**src/rtl/count_by_2.sv**
```systemverilog
// Counter variant that steps by two; parity of Q changes only via load, clr or reset.
module count_by_2 #(
  parameter int unsigned WIDTH = 8
) (
  input  logic             clk,
  input  logic             reset,
  input  logic [WIDTH-1:0] D,
  input  logic             up,
  input  logic             en,
  input  logic             clr,
  input  logic             load,
  output logic [WIDTH-1:0] Q
);

  counter #(
    .WIDTH(WIDTH),
    .STEP (2)
  ) u_counter (
    .clk  (clk),
    .reset(reset),
    .D    (D),
    .up   (up),
    .en   (en),
    .clr  (clr),
    .load (load),
    .Q    (Q)
  );

endmodule

```
**src/rtl/counter.sv**
```systemverilog
// Up/down counter with synchronous reset, clear and parallel load.
// Counts by STEP (1 or 2) modulo 2^WIDTH; Q comes straight from the state register.
module counter #(
  parameter int unsigned WIDTH = 8,
  parameter int unsigned STEP  = 1
) (
  input  logic             clk,
  input  logic             reset,
  input  logic [WIDTH-1:0] D,
  input  logic             up,
  input  logic             en,
  input  logic             clr,
  input  logic             load,
  output logic [WIDTH-1:0] Q
);

  // Truncating STEP to WIDTH bits keeps the add/subtract modulo 2^WIDTH.
  localparam logic [WIDTH-1:0] StepVal = WIDTH'(STEP);

  logic [WIDTH-1:0] q_d, q_q;

  always_comb begin
    q_d = q_q;
    if (clr) begin
      q_d = '0;
    end else if (load) begin
      q_d = D;
    end else if (en) begin
      q_d = up ? (q_q + StepVal) : (q_q - StepVal);
    end
  end

  always_ff @(posedge clk) begin
    if (reset) begin
      q_q <= '0;
    end else begin
      q_q <= q_d;
    end
  end

  assign Q = q_q;

`ifndef SYNTHESIS
  always @(posedge clk) begin
    assert (!$isunknown({reset, clr, load, en}))
      else $error("counter: X/Z on a control input");
  end
`endif

endmodule

```
**config.mk**
```make
export PLATFORM = ihp-sg13g2
export DESIGN_NAME = count_by_2
export DESIGN_NICKNAME = d
export VERILOG_FILES = /design/src/rtl/count_by_2.sv /design/src/rtl/counter.sv
export SDC_FILE = /design/constraint.sdc
export NUM_CORES = 1
export LEC_CHECK = 0
export BUFFER_PORTS_ARGS = -buffer_cell sg13g2_buf_4
export CAP_MARGIN = 20
export CORE_AREA = 30 30 93 96
export CTS_CLUSTER_SIZE = 6
export DETAILED_ROUTE_END_ITERATION = 10
export DIE_AREA = 0 0 123 126
export HOLD_SLACK_MARGIN = 0.08
export PLACE_DENSITY = 0.47
export RECOVER_POWER = 50
export SYNTH_ARGS = -nofsm -noshare
export SYNTH_HDL_FRONTEND = slang
export SYNTH_SLANG_ARGS = --single-unit
```
**constraint.sdc**
```tcl
create_clock -name clk -period 1.2 [get_ports clk]
set_input_delay 0.3 -clock clk [delete_from_list [all_inputs] [get_ports clk]]
set_output_delay 0.3 -clock clk [all_outputs]
set_load 0.02 [all_outputs]
```
**ihp-sg13g2_excerpts/config.mk**
```make
# From ihp-sg13g2/config.mk (excerpt)
# The design's config.mk overrides what is set with ?=.
export DONT_USE_CELLS += \
sg13g2_lgcp_1 \
sg13g2_sighold \
sg13g2_slgcp_1 \
sg13g2_dfrbp_2
export IO_PLACER_V ?= Metal2
export IO_PLACER_H ?= Metal3
export CORE_MARGIN ?= 17.5
export PLACE_DENSITY ?= 0.65
export MIN_ROUTING_LAYER    ?= Metal2
export MAX_ROUTING_LAYER    ?= Metal5
```
**ihp-sg13g2_excerpts/tech.lef**
```lef
# From ihp-sg13g2/lef/sg13g2_tech.lef (excerpt)
LAYER Metal2
  TYPE ROUTING ;
  DIRECTION VERTICAL ;
  PITCH 0.48 ;
  WIDTH 0.20 ;
END Metal2
LAYER Metal3
  TYPE ROUTING ;
  DIRECTION HORIZONTAL ;
  PITCH 0.42 ;
  WIDTH 0.20 ;
END Metal3
LAYER Metal4
  TYPE ROUTING ;
  DIRECTION VERTICAL ;
  PITCH 0.48 ;
  WIDTH 0.20 ;
END Metal4
LAYER Metal5
  TYPE ROUTING ;
  DIRECTION HORIZONTAL ;
  PITCH 0.42 ;
  WIDTH 0.20 ;
END Metal5
# From ihp-sg13g2/lef/sg13g2_stdcell.lef (excerpt)
SITE CoreSite
  CLASS CORE ;
  SIZE 0.48 BY 3.78 ;
END CoreSite
```
**ihp-sg13g2_excerpts/setRC.tcl**
```tcl
# From ihp-sg13g2/setRC.tcl (excerpt)
# kohm/um and pF/um, for estimates until the routed wires are extracted.
set_layer_rc -layer Metal2 -resistance 2.53519E-03 -capacitance 1.69121E-04
set_layer_rc -layer Metal3 -resistance 1.54329E-03 -capacitance 1.82832E-04
set_layer_rc -layer Metal4 -resistance 6.31424E-04 -capacitance 1.66454E-04
set_layer_rc -layer Metal5 -resistance 6.84051E-04 -capacitance 8.57431E-05
set_wire_rc -signal -resistance 2.07259E-03 -capacitance 1.73072E-04
set_wire_rc -clock -resistance 2.48603E-03 -capacitance 1.44812E-04
```
**ihp-sg13g2_excerpts/cells.lib**
```liberty
/* Excerpt of the cell library that the flow read, with its values unchanged. It holds, for a
   selection of cell families, the type with the most instances after synthesis of the first run.
   Some cells of the worst setup path after layout of the first run are included. Some of that
   path's arcs have their delay table, in full. The other tables are samples, cut to their first
   index points. Everything else is left out. */
/* ihp-sg13g2/lib/sg13g2_stdcell_typ_1p20V_25C.lib */
library (sg13g2_stdcell_typ_1p20V_25C) {
  delay_model : table_lookup;
  capacitive_load_unit (1,pf);
  leakage_power_unit : "1pW";
  time_unit : "1ns";
  voltage_unit : "1V";
  input_threshold_pct_fall : 50;
  input_threshold_pct_rise : 50;
  nom_temperature : 25;
  nom_voltage : 1.2;
  output_threshold_pct_fall : 50;
  output_threshold_pct_rise : 50;
  slew_lower_threshold_pct_fall : 20;
  slew_lower_threshold_pct_rise : 20;
  slew_upper_threshold_pct_fall : 80;
  slew_upper_threshold_pct_rise : 80;
  operating_conditions (sg13g2_stdcell_typ_1p20V_25C) {
    process : 1;
    temperature : 25;
    voltage : 1.2;
  }
  lu_table_template (TIMING_DELAY_7x7ds1) {
    variable_1 : input_net_transition;
    variable_2 : total_output_net_capacitance;
  }
  power_lut_template (passive_POWER_7x1ds1) {
    variable_1 : input_transition_time;
  }
  cell (sg13g2_a21oi_1) {
    area : 9.072;
    cell_leakage_power : 114.477;
    pin (Y) {
      direction : "output";
      function : "!((A1*A2)+B1)";
      max_capacitance : 0.3;
      timing () {
        related_pin : "A2";
        timing_sense : negative_unate;
        timing_type : combinational;
        cell_rise (TIMING_DELAY_7x7ds1) {
          index_1 ("0.0186, 0.0966, 0.174, 0.3294, 0.6408, 1.263, 2.5074");
          index_2 ("0.001, 0.0234, 0.039, 0.0648, 0.108, 0.18, 0.3");
          values ( \
            "0.0549455, 0.186451, 0.276798, 0.42621, 0.675843, 1.09195, 1.7847", \
            "0.0831245, 0.219637, 0.310125, 0.459486, 0.709508, 1.12567, 1.81979", \
            "0.100136, 0.247476, 0.338835, 0.488364, 0.738427, 1.15533, 1.84734", \
            "0.12236, 0.296557, 0.393826, 0.546295, 0.796906, 1.21322, 1.90683", \
            "0.149599, 0.375366, 0.487611, 0.654506, 0.914106, 1.33362, 2.02739", \
            "0.180584, 0.486707, 0.627909, 0.826543, 1.11728, 1.56075, 2.26428", \
            "0.221985, 0.635455, 0.826465, 1.08257, 1.43728, 1.94731, 2.70578" \
          );
        }
      }
    }
    pin (A1) {
      direction : "input";
      capacitance : 0.00301392;
      rise_capacitance : 0.00298592;
      fall_capacitance : 0.00304192;
    }
    pin (A2) {
      direction : "input";
      capacitance : 0.00304949;
      rise_capacitance : 0.00309582;
      fall_capacitance : 0.00300316;
    }
    pin (B1) {
      direction : "input";
      capacitance : 0.00287829;
      rise_capacitance : 0.0029488;
      fall_capacitance : 0.00280779;
    }
  }
  cell (sg13g2_dfrbpq_1) {
    area : 48.9888;
    cell_leakage_power : 510.516;
    pin (Q) {
      direction : "output";
      function : "IQ";
      max_capacitance : 0.3;
      timing () {
        related_pin : "CLK";
        timing_sense : non_unate;
        timing_type : rising_edge;
        cell_fall (TIMING_DELAY_7x7ds1) {
          index_1 ("0.0186, 0.0966, 0.174, 0.3294, 0.6408, 1.263, 2.5074");
          index_2 ("0.001, 0.0234, 0.039, 0.0648, 0.108, 0.18, 0.3");
          values ( \
            "0.154285, 0.209118, 0.243731, 0.300859, 0.396453, 0.555453, 0.820278", \
            "0.191894, 0.246853, 0.281603, 0.338701, 0.434144, 0.593605, 0.857955", \
            "0.217177, 0.272107, 0.306819, 0.363899, 0.459339, 0.618299, 0.883161", \
            "0.253708, 0.308658, 0.343414, 0.400468, 0.495945, 0.654813, 0.919667", \
            "0.304544, 0.359502, 0.394272, 0.451322, 0.546755, 0.705678, 0.97054", \
            "0.373717, 0.428682, 0.463415, 0.520528, 0.615938, 0.774976, 1.03977", \
            "0.460282, 0.51517, 0.549932, 0.607023, 0.702482, 0.861511, 1.12629" \
          );
        }
      }
    }
    pin (CLK) {
      direction : "input";
      capacitance : 0.00276968;
      rise_capacitance : 0.00296935;
      fall_capacitance : 0.00253673;
      internal_power () {
        rise_power (passive_POWER_7x1ds1) {
          index_1 ("0.0186, 0.0966, 0.174");
          values ( \
            "0.0110468, 0.0106605, 0.0106869" \
          );
        }
      }
    }
    pin (D) {
      direction : "input";
      capacitance : 0.00141962;
      rise_capacitance : 0.00140953;
      fall_capacitance : 0.00142972;
    }
    pin (RESET_B) {
      direction : "input";
      capacitance : 0.00508666;
      rise_capacitance : 0.00509659;
      fall_capacitance : 0.00507838;
    }
    ff (IQ,IQN) {
      clear : "RESET_B'";
      clocked_on : "CLK";
      next_state : "D";
    }
  }
  cell (sg13g2_nand3_1) {
    area : 9.072;
    cell_leakage_power : 87.1848;
    pin (Y) {
      direction : "output";
      function : "!(A*B*C)";
      max_capacitance : 0.3;
    }
    pin (A) {
      direction : "input";
      capacitance : 0.00287977;
      rise_capacitance : 0.00291574;
      fall_capacitance : 0.0028438;
    }
    pin (B) {
      direction : "input";
      capacitance : 0.00300949;
      rise_capacitance : 0.00311491;
      fall_capacitance : 0.00290407;
    }
    pin (C) {
      direction : "input";
      capacitance : 0.00297917;
      rise_capacitance : 0.00310025;
      fall_capacitance : 0.00285809;
    }
  }
  cell (sg13g2_nand3b_1) {
    area : 12.7008;
    pin (Y) {
      direction : "output";
      function : "!(!A_N*B*C)";
      max_capacitance : 0.3;
      timing () {
        related_pin : "A_N";
        timing_sense : positive_unate;
        timing_type : combinational;
        cell_rise (TIMING_DELAY_7x7ds1) {
          index_1 ("0.0186, 0.0966, 0.174, 0.3294, 0.6408, 1.263, 2.5074");
          index_2 ("0.001, 0.0234, 0.039, 0.0648, 0.108, 0.18, 0.3");
          values ( \
            "0.0549079, 0.1195, 0.162832, 0.234508, 0.354152, 0.553448, 0.885461", \
            "0.088347, 0.153572, 0.19705, 0.268636, 0.388261, 0.587871, 0.919588", \
            "0.109583, 0.17525, 0.218786, 0.290191, 0.409819, 0.609231, 0.94149", \
            "0.139806, 0.207043, 0.25019, 0.321721, 0.441278, 0.640783, 0.972894", \
            "0.180736, 0.252942, 0.295869, 0.367354, 0.48638, 0.685741, 1.01781", \
            "0.236668, 0.320865, 0.363197, 0.434253, 0.55363, 0.751948, 1.08296", \
            "0.308638, 0.411987, 0.459141, 0.530151, 0.649159, 0.848522, 1.18019" \
          );
        }
      }
    }
    pin (A_N) {
      direction : "input";
      capacitance : 0.00222256;
      rise_capacitance : 0.00225252;
      fall_capacitance : 0.00219259;
    }
    pin (B) {
      direction : "input";
      capacitance : 0.00297309;
      rise_capacitance : 0.00307879;
      fall_capacitance : 0.00286738;
    }
    pin (C) {
      direction : "input";
      capacitance : 0.00298984;
      rise_capacitance : 0.00311115;
      fall_capacitance : 0.00286853;
    }
  }
}
```
# [After elaboration in Yosys (flattened, before gate mapping)]
# Index checks and enable logic that the tools add are counted.
# Widths: inputs -> output; s select.
[op_classes] n_addsub=2 eq_ne=0 n_lt_le_gt_ge=0 mul=0 div=0 shifts=0 bitwise_logic=0 muxes=3 reduce_logical=2
[ops] op="$mux 8" count=3
[ops] op="$add 8x2->8 const B" count=1
[ops] op="$sub 8x2->8 const B" count=1
[ops] op="$reduce_bool 2->1" count=1
[ops] op="$reduce_or 2->1" count=1
[word_totals] reg_bits=8 rom_bits=0 out_inout_bits=8 latchBits=0 wordCells=8 mem_bits_rw=0 mem_count=0

# [Depth between registers and ports, before layout]
# Gate-level depths: netlist of the first run.
[logic_depth] word_depth=4 ltp_mapped=6 ltp_nobuf=4

# [Worst setup path after synthesis of the first run]
# Ideal clock, no wire load.
[synth_path] kind="reg-to-reg" start="reg u_counter.q_q[1], in the netlist u_counter.Q[1]" end="reg u_counter.q_q[7], in the netlist u_counter.Q[7]" period_less_slack_ps=918 path_buffers=0 stages_incl_launch_ff=5 path_slack_ps=282 t_arrival_ps=797 path_cell_list="dfrbpq_1 -> nor4_2 -> nand4_1 -> a21oi_1 -> nand3b_1"
[synth_via] elab_chain_len=4 elab_cells_between_ends=5 classes_between="add/sub (2); mux (3)"
[synth_lines] element="start, declared" line="counter.sv:20" text="logic [WIDTH-1:0] q_d, q_q;"
[synth_lines] element="start signal, assigned" line="counter.sv:37" text="q_q <= q_d;"
[synth_lines] element="$sub 8x2->8 or $add 8x2->8 (tied branches)" line="counter.sv:29" text="q_d = up ? (q_q + StepVal) : (q_q - StepVal);"
[synth_lines] element="$mux 8 (*)" line="counter.sv:29"
[synth_lines] element="$mux 8 (*)" line="counter.sv:28" text="end else if (en) begin"
[synth_lines] element="$mux 8 (*)" line="counter.sv:26" text="end else if (load) begin"
# Mark *: on every way between the ends. The rest lies on a longest branch, timed or not. The select of a mux whose other input is x is not followed.
# A chain may end at the register's enable or synchronous reset.

# [Final worst setup path of the first run]
# Same ends and word-level chain as after synthesis.

# [Cells and area after synthesis of the first run, for the excerpt's cell types]
[synth_cells_by_type] cell="nand3_1" count=11 total_area_um2=99.8
[synth_cells_by_type] cell="dfrbpq_1" count=8 total_area_um2=391.9
[synth_cells_by_type] cell="a21oi_1" count=6 total_area_um2=54.4
[synth_cells_by_type] cell="nand3b_1" count=3 total_area_um2=38.1
[synth_cells_by_type] cell="types not in the excerpt (19)" count=38 total_area_um2=388.2
[synth_cells_by_type] cell="all cells" count=66 total_area_um2=972.5

# [Slew, load and delay along the final worst setup path of the first run]
# Extracted parasitics: loads include the wires, and delays are computed at the effective capacitance, not at the whole load.
[layout_launch] kind="reg-to-reg" launch_clk_at_ns=0.1544
[layout_arcs] cell="dfrbpq_1" arc="CLK->Q" edges="rise->fall" input_wire_delay_ns=0.0000 in_slew_ns=0.0526 load_pF=0.0364 arc_delay_ns=0.2540 t_out_ns=0.4084
[layout_arcs] cell="nor4_2" arc="A->Y" edges="fall->rise" input_wire_delay_ns=0.0007 in_slew_ns=0.1167 load_pF=0.0173 arc_delay_ns=0.2394 t_out_ns=0.6485
[layout_arcs] cell="nand4_1" arc="C->Y" edges="rise->fall" input_wire_delay_ns=0.0002 in_slew_ns=0.2006 load_pF=0.0069 arc_delay_ns=0.1786 t_out_ns=0.8272
[layout_arcs] cell="a21oi_1" arc="A2->Y" edges="fall->rise" input_wire_delay_ns=0.0000 in_slew_ns=0.1262 load_pF=0.0043 arc_delay_ns=0.1106 t_out_ns=0.9378
[layout_arcs] cell="nand3b_1" arc="A_N->Y" edges="rise->rise" input_wire_delay_ns=0.0000 in_slew_ns=0.0706 load_pF=0.0019 arc_delay_ns=0.0798 t_out_ns=1.0177
[layout_path_end] t_arrival_ns=1.0177 required_time_ns=1.2372 path_slack_ns=0.2196

==> results of run 1 <==
## cells by family after synthesis
| family | count (synthesis) | share of synthesized area |
|---|---|---|
| and+or+nand+nor | 35 | 0.3620 |
| muxes | 1 | 0.01866 |
| AOI/OAI and AO/OA | 11 | 0.1044 |
| xor gates and xnor gates | 4 | 0.05970 |
| other | 1 | 0.007463 |
| DFF | 8 | 0.4030 |
| buffers and inverters | 6 | 0.04478 |
## through the flow
| stage | worst slack [ps] | std cells | total power, uW | utilization | hold slack (ps) |
|---|---|---|---|---|---|
| 2_1_floorplan | 282.1 | 73 | 433.6 | - | 334.5 |
| 3_3_place_gp | 180.4 | 96 | 484.7 | 0.3339 | 296.2 |
| 3_5_place_dp | 165.1 | 96 | 485.3 | 0.3339 | 299.0 |
| 4_1_cts | 217.1 | 99 | 596.5 | 0.3407 | 309.3 |
| 5_1_grt | 131.8 | 99 | 612.6 | 0.3335 | 305.9 |
| 6_report | 219.6 | 99 | 584.8 | 0.3335 | 304.8 |
## final cells by class
cell class	instances	area, sq um	share of cell area
multi-input combinational	51	529.8	0.3962
sequential	8	391.9	0.2931
timing repair buffer	26	313.9	0.2347
tie	8	58.06	0.04342
clock buffer	3	27.22	0.02035
inverter	3	16.33	0.01221
## routing by layer
layer   global-route usage  routed length (microns)
Metal5                   0                        0
Metal4                   0                        5
Metal3             0.03399                     1041
Metal2             0.05946                     1348
## power breakdown
part           internal [uW]  switching [uW]
clock network           49.5            60.9
registers                373            9.05
logic                   47.6            44.1
## critical path: stages, from the launching register on
cell and delay (ps):
dfrbpq_1 250, nor4_2 240, nand4_1 180, a21oi_1 110, nand3b_1 80
## cells in the final DEF (no fill, tap or decap), types with 2 or more instances in the layout
cell	netlist	final
tiehi	1	8
nand3_1	11	11
o21ai_1	4	4
nor3_1	2	2
dfrbpq_1	8	8
nor2b_1	2	2
buf_2	3	4
buf_4	0	16
inv_1	3	3
nand4_1	4	4
xor2_1	3	3
buf_1	0	8
nand3b_1	3	3
nand2_1	6	6
a21oi_1	6	6
## worst max path at each step
stage / end / slack, ps / cells after the start
final: u_counter.Q[7] / 220 / 4
after floorplan: u_counter.Q[7] / 280 / 4
after global placement: u_counter.Q[7] / 180 / 5
after global routing: u_counter.Q[7] / 130 / 4
after CTS: u_counter.Q[7] / 220 / 4
after detailed placement: u_counter.Q[7] / 170 / 5
==> flow_summary.json, run 1 <==
{
  "status": "finished clean",
  "r2r_cells": 4,
  "dieWidth_microns": 123,
  "hold_path.class": "register to register",
  "relSlewSlack": 0.9200,
  "core-area_sq_um": 4010,
  "cts_resized": 0,
  "drive_gt1_frac": 0.2222,
  "nNetsFinal": 115,
  "numCtsBuffers": 3,
  "cts_tree": "done",
  "syn_to_final_growth_pct": 37.50,
  "synthCells": 66,
  "worstPathArrival_ps": 1020,
  "start_util": 0.2425,
  "port_buffers": 21,
  "taps": 0,
  "yosysMostFrequentCell": "nand3_1",
  "synth_area_leaders": "dfrbpq_1 40%, nand3_1 10%, a21oi_1 5.6%, nand2_1 4.5%, nand4_1 4.5%",
  "antenna_cells": 0,
  "via_per_inst": 5.222,
  "synth_area_sq_um": 972.5,
  "routabilityCongestion": 0.5011,
  "endpoint_kind": "register",
  "post-synth-top-area-fraction": 0.4030,
  "avgSynthCellArea_sq_um": 14.74,
  "finalCriticalPeriod_ps": 980.4,
  "powerDensity_nw_per_um2": 437.3,
  "r2r_end": "u_counter.Q[7]",
  "clk_latency_ps": 150,
  "ir_drop_mv": 2.111,
  "synth_seq_cells": 8,
  "clk_pin_slew_ps": 50,
  "cts_setup_buffers": 0,
  "startpoint": "u_counter.Q[1]",
  "worstPathRequired_ps": 1240,
  "hp-start": "u_counter.Q[0]",
  "drv_cap": 0,
  "worst-path-max-fanout": 7,
  "worst_pin_slew_ps": 200.6,
  "p_leak_uw": 0.1702,
  "cts.sinks": 8,
  "finalMaxSlewViolations": 0,
  "cts_root_buf": "buf_2",
  "startpoint_type": "register",
  "crit_type": "register to register",
  "grt_usage": 0.02255,
  "vias": 517,
  "yosysTopAreaCell": "dfrbpq_1",
  "io_pins": 22,
  "grt_max_degree": 9,
  "yosysUniqueCellTypes": 23,
  "min_to": "u_counter.Q[0]",
  "dr.pass1.iters": 2,
  "antenna_left": 0,
  "hpwlAfterDp_microns": 2020,
  "fill_cells": 285,
  "grt_pass1_wl_microns": 3708,
  "cts.htree.levels": 1,
  "max_freq_mhz": 1020,
  "ys_seq_area_frac": 0.4030,
  "drv_fanout": 0,
  "fin_skew_ps": 1.901,
  "rows": 17,
  "yosys_warnings": 1,
  "die-area_sq_um": 15500,
  "tns_ps": 0,
  "largest_register_ffs": 8,
  "place_area_sq_um": 1339,
  "cts_hold_buf": 0,
  "detail_route.wl_per_cell_microns": 24.20,
  "grt-ovfl-total": 0,
  "first_iter_violations": 13,
  "final-hold-violation-count": 0,
  "holdPathStages": 2,
  "final_area_sq_um": 1337,
  "finalCritPeriodShare": 0.8170,
  "drc": 0,
  "grt_pass1_vias": 577,
  "r2r_start": "u_counter.Q[1]",
  "clock_path_buffers": 2,
  "antenna_found_initial": 0,
  "r2r_slack_ps": 220,
  "synth_common_cells": "11 x nand3_1, 8 x dfrbpq_1, 6 x a21oi_1, 6 x nand2_1",
  "wl_microns": 2396,
  "finalSetupViolCount": 0,
  "dieHeight_microns": 126,
  "rsz0062_at_grt": "false",
  "ys.flop_type": "dfrbpq_1"
}
(Power assumes the default switching activity.)
==> inputs of run 2 (changes only) <==
ABC_AREA = 1   (was default)
PLACE_DENSITY = 0.49   (was 0.47)
clock period = 1 ns   (was 1.2 ns; I/O delays follow)
==> run 2 against run 1 <==
Compared with the run above: clock power is 23% higher; total power rose by 26%; die area unchanged; fmax shrank 1.7%; largest cell class unchanged.
==> flow_summary.json, run 2 <==
{
  "crit_type": "register to register",
  "setup_ws_ps": 2.383,
  "crit_end": "u_counter.Q[5]",
  "synth_common_cells": "13 x nand2_1, 8 x a21oi_1, 8 x dfrbpq_1",
  "clk_pin_slew_ps": 60,
  "drv_cap": 0,
  "yosysUniqueCellTypes": 21,
  "taps": 0,
  "place_area_sq_um": 1461,
  "grt_pass1_wl_microns": 3952,
  "final_cell_mix": "20 x buf_4, 16 x buf_1, 13 x nand2_1",
  "drc": 0,
  "fin_skew_ps": 6.080,
  "port_buffers": 21,
  "grt_pass1_vias": 622,
  "r2r_cells": 10,
  "antenna_left": 0,
  "hold_path.class": "primary input to register",
  "largest_register_ffs": 8,
  "p_leak_uw": 0.1623,
  "dieHeight_microns": 126,
  "finalMaxSlewViolations": 0,
  "endpoint_kind": "register",
  "cts.sinks": 8,
  "worstPathRequired_ps": 1030,
  "powerDensity_nw_per_um2": 490.7,
  "max_freq_mhz": 1002,
  "grt-ovfl-total": 0,
  "status": "finished clean",
  "relSlewSlack": 0.9329,
  "yosys_warnings": 1,
  "synth_area_sq_um": 1032,
  "rsz0062_at_grt": "true",
  "yosysTopAreaCell": "dfrbpq_1",
  "core-area_sq_um": 4010,
  "startpoint_type": "register",
  "dpl_worst_slack_ps": -111.9,
  "worst_pin_slew_ps": 168.3,
  "syn_to_final_growth_pct": 45.69,
  "final-hold-violation-count": 0,
  "cts.htree.levels": 1,
  "cts_tree": "done",
  "drive_gt1_frac": 0.2869,
  "dieWidth_microns": 123,
  "avgSynthCellArea_sq_um": 13.41,
  "ys.flop_type": "dfrbpq_1",
  "rows": 17,
  "numCtsBuffers": 3,
  "clock_path_buffers": 2,
  "post-synth-top-area-fraction": 0.3797,
  "r2r_end": "u_counter.Q[5]",
  "antenna_cells": 0,
  "r2r_start": "u_counter.Q[2]",
  "hpwlAfterDp_microns": 2159,
  "antenna_found_initial": 0,
  "r2r_slack_ps": 2,
  "io_pins": 22,
  "worst-path-max-fanout": 3,
  "synth_area_leaders": "dfrbpq_1 38%, nand2_1 9.1%, a22oi_1 7.4%, a21oi_1 7.0%, nand3_1 4.4%",
  "final_common_cell": "buf_4",
  "holdWs_ps": 261.4,
  "finalSetupViolCount": 0,
  "dr.pass1.iters": 4,
  "synthCells": 77,
  "detail_route.wl_per_cell_microns": 21.02,
  "worstPathArrival_ps": 1020,
  "finalCritPeriodShare": 0.9976,
  "nNetsFinal": 138,
  "drv_fanout": 0,
  "cts_root_buf": "buf_2",
  "routabilityCongestion": 0.5019,
  "grt_usage": 0.02319,
  "finalCriticalPeriod_ps": 997.6,
  "startpoint": "u_counter.Q[2]",
  "start_util": 0.2575,
  "fill_cells": 275,
  "die-area_sq_um": 15500,
  "first_iter_violations": 13,
  "grt_max_degree": 8,
  "ir_drop_mv": 2.182,
  "yosysMostFrequentCell": "nand2_1",
  "vias": 570,
  "wl_microns": 2564,
  "clk_latency_ps": 160,
  "final_area_sq_um": 1504,
  "via_per_inst": 4.672,
  "synth_seq_cells": 8,
  "ys_seq_area_frac": 0.3797
}
[run 2: cell types whose count changed after synthesis, moves of 3 or more]
cell	previous run	this run
buf_2	3	0
a22oi_1	1	7
nand3b_1	3	0
nand2_1	6	13
nor2_1	1	5
nand4_1	4	0
nand2_2	0	3
nand3_1	11	5
inv_1	3	7
[run 2: area by class of cell]
type,instances,area [sq um],share of cell area
clock buffers,3,27.22,0.01809
inverters,10,67.13,0.04463
flip-flops and latches,8,393.7,0.2618
tie cells,8,58.06,0.03860
multi-input cells,57,551.6,0.3667
repair buffers,36,406.4,0.2702
[run 2: logic make-up after synthesis]
logic type	after synthesis	synth area share
other	1	0.007032
AND/OR/NAND/NOR	32	0.2619
AO/OA/AOI/OAI	20	0.2019
XOR/XNOR	5	0.07032
buffers and inverters	11	0.07911
flip-flops	8	0.3797
[run 2: how the worst min path moves through the flow]
stage,from,endpoint,cells past startpoint
after floorplan,D[0],u_counter.Q[0],2
after global placement,u_counter.Q[0],u_counter.Q[0],2
after detailed placement,u_counter.Q[0],u_counter.Q[0],2
after CTS,D[0],u_counter.Q[0],3
after global routing,D[0],u_counter.Q[0],3
final,D[0],u_counter.Q[0],3
[run 2: stage by stage]
| step | utilization | setup TNS, ps | instances | total power (uW) |
|---|---|---|---|---|
| 4_1_cts | 0.3747 | -9.140 | 121 | 745.3 |
| 3_3_place_gp | 0.3643 | -189.5 | 116 | 608.4 |
| 6_report | 0.3751 | 0 | 122 | 738.1 |
| 2_1_floorplan | - | 0 | 84 | 538.2 |
| 3_5_place_dp | 0.3643 | -252.0 | 116 | 609.4 |
| 5_1_grt | 0.3751 | -219.5 | 122 | 775.0 |
[run 2: per-layer routing]
| metal | track usage | vias to the layer above | wire length, microns |
|---|---|---|---|
| Metal1 | - | 343 | - |
| Metal2 | 0.05856 | 225 | 1410 |
| Metal3 | 0.03692 | 2 | 1148 |
| Metal4 | 0 | 0 | 5 |
| Metal5 | 0 | - | 0 |
[run 2: repair_timing]
item	in CTS	in global routing
pin swaps	2	1
resized for setup	0	1
hold buffers	0	0
setup endpoints to repair	1	3
setup buffers	2	1
[run 2: worst max-delay path: stages, from the launching register on]
cell	delay [ps]
dfrbpq_1	200
inv_2	40
nor2_2	60
a21oi_2	40
nand2_2	40
nand3_1	100
nand2_2	70
buf_1	80
xor2_1	100
nand2_1	60
a21oi_1	70
[run 2: report_power, final]
group | switching, uW | total [uW] | internal [uW]
Sequential | 7.89 | 455 | 447
Clock | 76.5 | 136 | 59.6
Combinational | 71.1 | 147 | 75.6
==> inputs of run 3 (changes only) <==
CELL_PAD_IN_SITES_DETAIL_PLACEMENT = 0   (was default)
CELL_PAD_IN_SITES_GLOBAL_PLACEMENT = 2   (was default)
PLACE_DENSITY = 0.74   (was 0.49)
==> run 3 against run 2 <==
Compared with the run above: hold slack got worse by 1.7 ps; critical path depth rose by 1; cell area fell by 0.12%; first-iteration DRC count fell by 7.7%; cell count did not move; the run now ends with negative setup slack unresolved; worst setup slack got worse by 5.3 ps; sequential share of layout area rose by 0.15 points; clock-buffer cell count did not move.
==> flow_summary.json, run 3 (synthesized netlist as in run 2, its figures left out) <==
{
  "max_freq_mhz": 997.1,
  "tns_ps": -2.931,
  "drv_cap": 0,
  "wl_metal3_microns": 1119,
  "syn_to_final_growth_pct": 45.52,
  "final-hold-violation-count": 0,
  "taps": 0,
  "cts_hold_buf": 0,
  "dieWidth_microns": 123,
  "r2r_end": "u_counter.Q[6]",
  "drv_fanout": 0,
  "antenna_left": 0,
  "grt-ovfl-total": 0,
  "fill_cells": 281,
  "dr.pass1.iters": 3,
  "die-area_sq_um": 15500,
  "worstPathRequired_ps": 1030,
  "worst-path-max-fanout": 3,
  "finalSetupViolCount": 1,
  "setup_ws_ps": -2.931,
  "cts_root_buf": "buf_2",
  "finalCritPeriodShare": 1.003,
  "dp_cells": 117,
  "largest_register_ffs": 8,
  "crit_type": "register to register",
  "first_iter_violations": 12,
  "rsz0062_at_grt": "true",
  "hpwlAfterDp_microns": 2189,
  "worstPathArrival_ps": 1030,
  "vias": 585,
  "core-area_sq_um": 4010,
  "clk_pin_slew_ps": 50,
  "final_cell_mix": "19 x buf_4, 17 x buf_1, 13 x nand2_1",
  "fin_skew_ps": 1.937,
  "violations": "negative setup slack",
  "cts.htree.levels": 1,
  "grt_pass1_wl_microns": 4053,
  "clk_latency_ps": 150,
  "worst_pin_slew_ps": 186.4,
  "r2r_start": "u_counter.Q[2]",
  "grt_usage": 0.02481,
  "start_util": 0.2575,
  "r2r_slack_ps": -3,
  "port_buffers": 21,
  "routabilityCongestion": 0.5188,
  "ir_drop_mv": 4.607,
  "cts.sinks": 8,
  "wl_microns": 2643,
  "holdPathStages": 3,
  "startpoint_type": "register",
  "cts_tree": "done",
  "clock_path_buffers": 2,
  "metal2_length_microns": 1506,
  "status": "finished, violations left",
  "holdWs_ps": 259.7,
  "powerDensity_nw_per_um2": 487.9,
  "numCtsBuffers": 3,
  "via_per_inst": 4.795,
  "endpoint_kind": "register",
  "rows": 17,
  "grt_max_degree": 8,
  "metal4WireLength_microns": 18,
  "stdcell_count": 122,
  "r2r_cells": 11,
  "dieHeight_microns": 126,
  "drive_gt1_frac": 0.2869,
  "drc": 0,
  "finalMaxSlewViolations": 0,
  "relSlewSlack": 0.9257,
  "antenna_found_initial": 0,
  "detail_route.wl_per_cell_microns": 21.66,
  "finalCriticalPeriod_ps": 1003,
  "nNetsFinal": 138,
  "final_common_cell": "buf_4",
  "io_pins": 22,
  "hp-start": "D[0]",
  "p_leak_uw": 0.1618,
  "antenna_cells": 0,
  "hold_path.class": "primary input to register",
  "grt_pass1_vias": 638,
  "min_to": "u_counter.Q[0]"
}
==> run 3: through the flow <==
step / power, uW / util / cell area, sq um / setup WS, ps
2_1_floorplan: 538.2 / - / 1083 / 13.13
3_3_place_gp: 611.0 / 0.3661 / 1468 / -89.28
3_5_place_dp: 610.2 / 0.3661 / 1468 / -93.17
4_1_cts: 743.7 / 0.3729 / 1495 / 1.671
5_1_grt: 775.5 / 0.3747 / 1502 / -87.97
6_report: 733.1 / 0.3747 / 1502 / -2.931
==> run 3: repair_timing <==
| action | 4_1_cts | 5_1_grt |
|---|---|---|
| setup endpoints to repair | 0 | 2 |
| resized for setup | 0 | 3 |
| setup buffers | 0 | 2 |
| hold endpoints to repair | 0 | 0 |
==> run 3: power breakdown <==
part / internal, uW / switching (uW)
sequential: 449 / 8.33
combinational: 74.7 / 72.1
clock: 59.3 / 69.7
==> run 3: worst max-delay path by stage <==
stage	from	slack, ps	to
CTS	u_counter.Q[2]	2	u_counter.Q[7]
finish	u_counter.Q[2]	-3	u_counter.Q[6]
detailed placement	up	-90	u_counter.Q[7]
floorplan	u_counter.Q[2]	10	u_counter.Q[7]
global route	u_counter.Q[2]	-90	u_counter.Q[6]
global placement	up	-90	u_counter.Q[6]
==> run 3: cell type report <==
cell class / count / area [sq um] / area share
tie: 8 / 58.06 / 0.03865
timing repair buffer: 36 / 399.2 / 0.2657
sequential: 8 / 395.5 / 0.2633
inverter: 10 / 70.76 / 0.04710
clock buffer: 3 / 27.22 / 0.01812
multi-input combinational: 57 / 551.6 / 0.3672
==> run 3: metal layers <==
| metal | global-route usage | part of all wire |
|---|---|---|
| Metal5 | 0 | 0 |
| Metal3 | 0.03670 | 0.42 |
| Metal2 | 0.06633 | 0.57 |
| Metal4 | 0 | 0.0068 |
==> run 3: critical path, cell delays in order, from the launching register on <==
cell,delay [ps]
dfrbpq_2,200
inv_4,30
nand2_2,50
a21oi_2,80
nand2_2,60
nand3_1,60
nand2_2,60
buf_1,80
a21oi_2,60
xnor2_1,90
nand2_1,60
a21oi_1,60
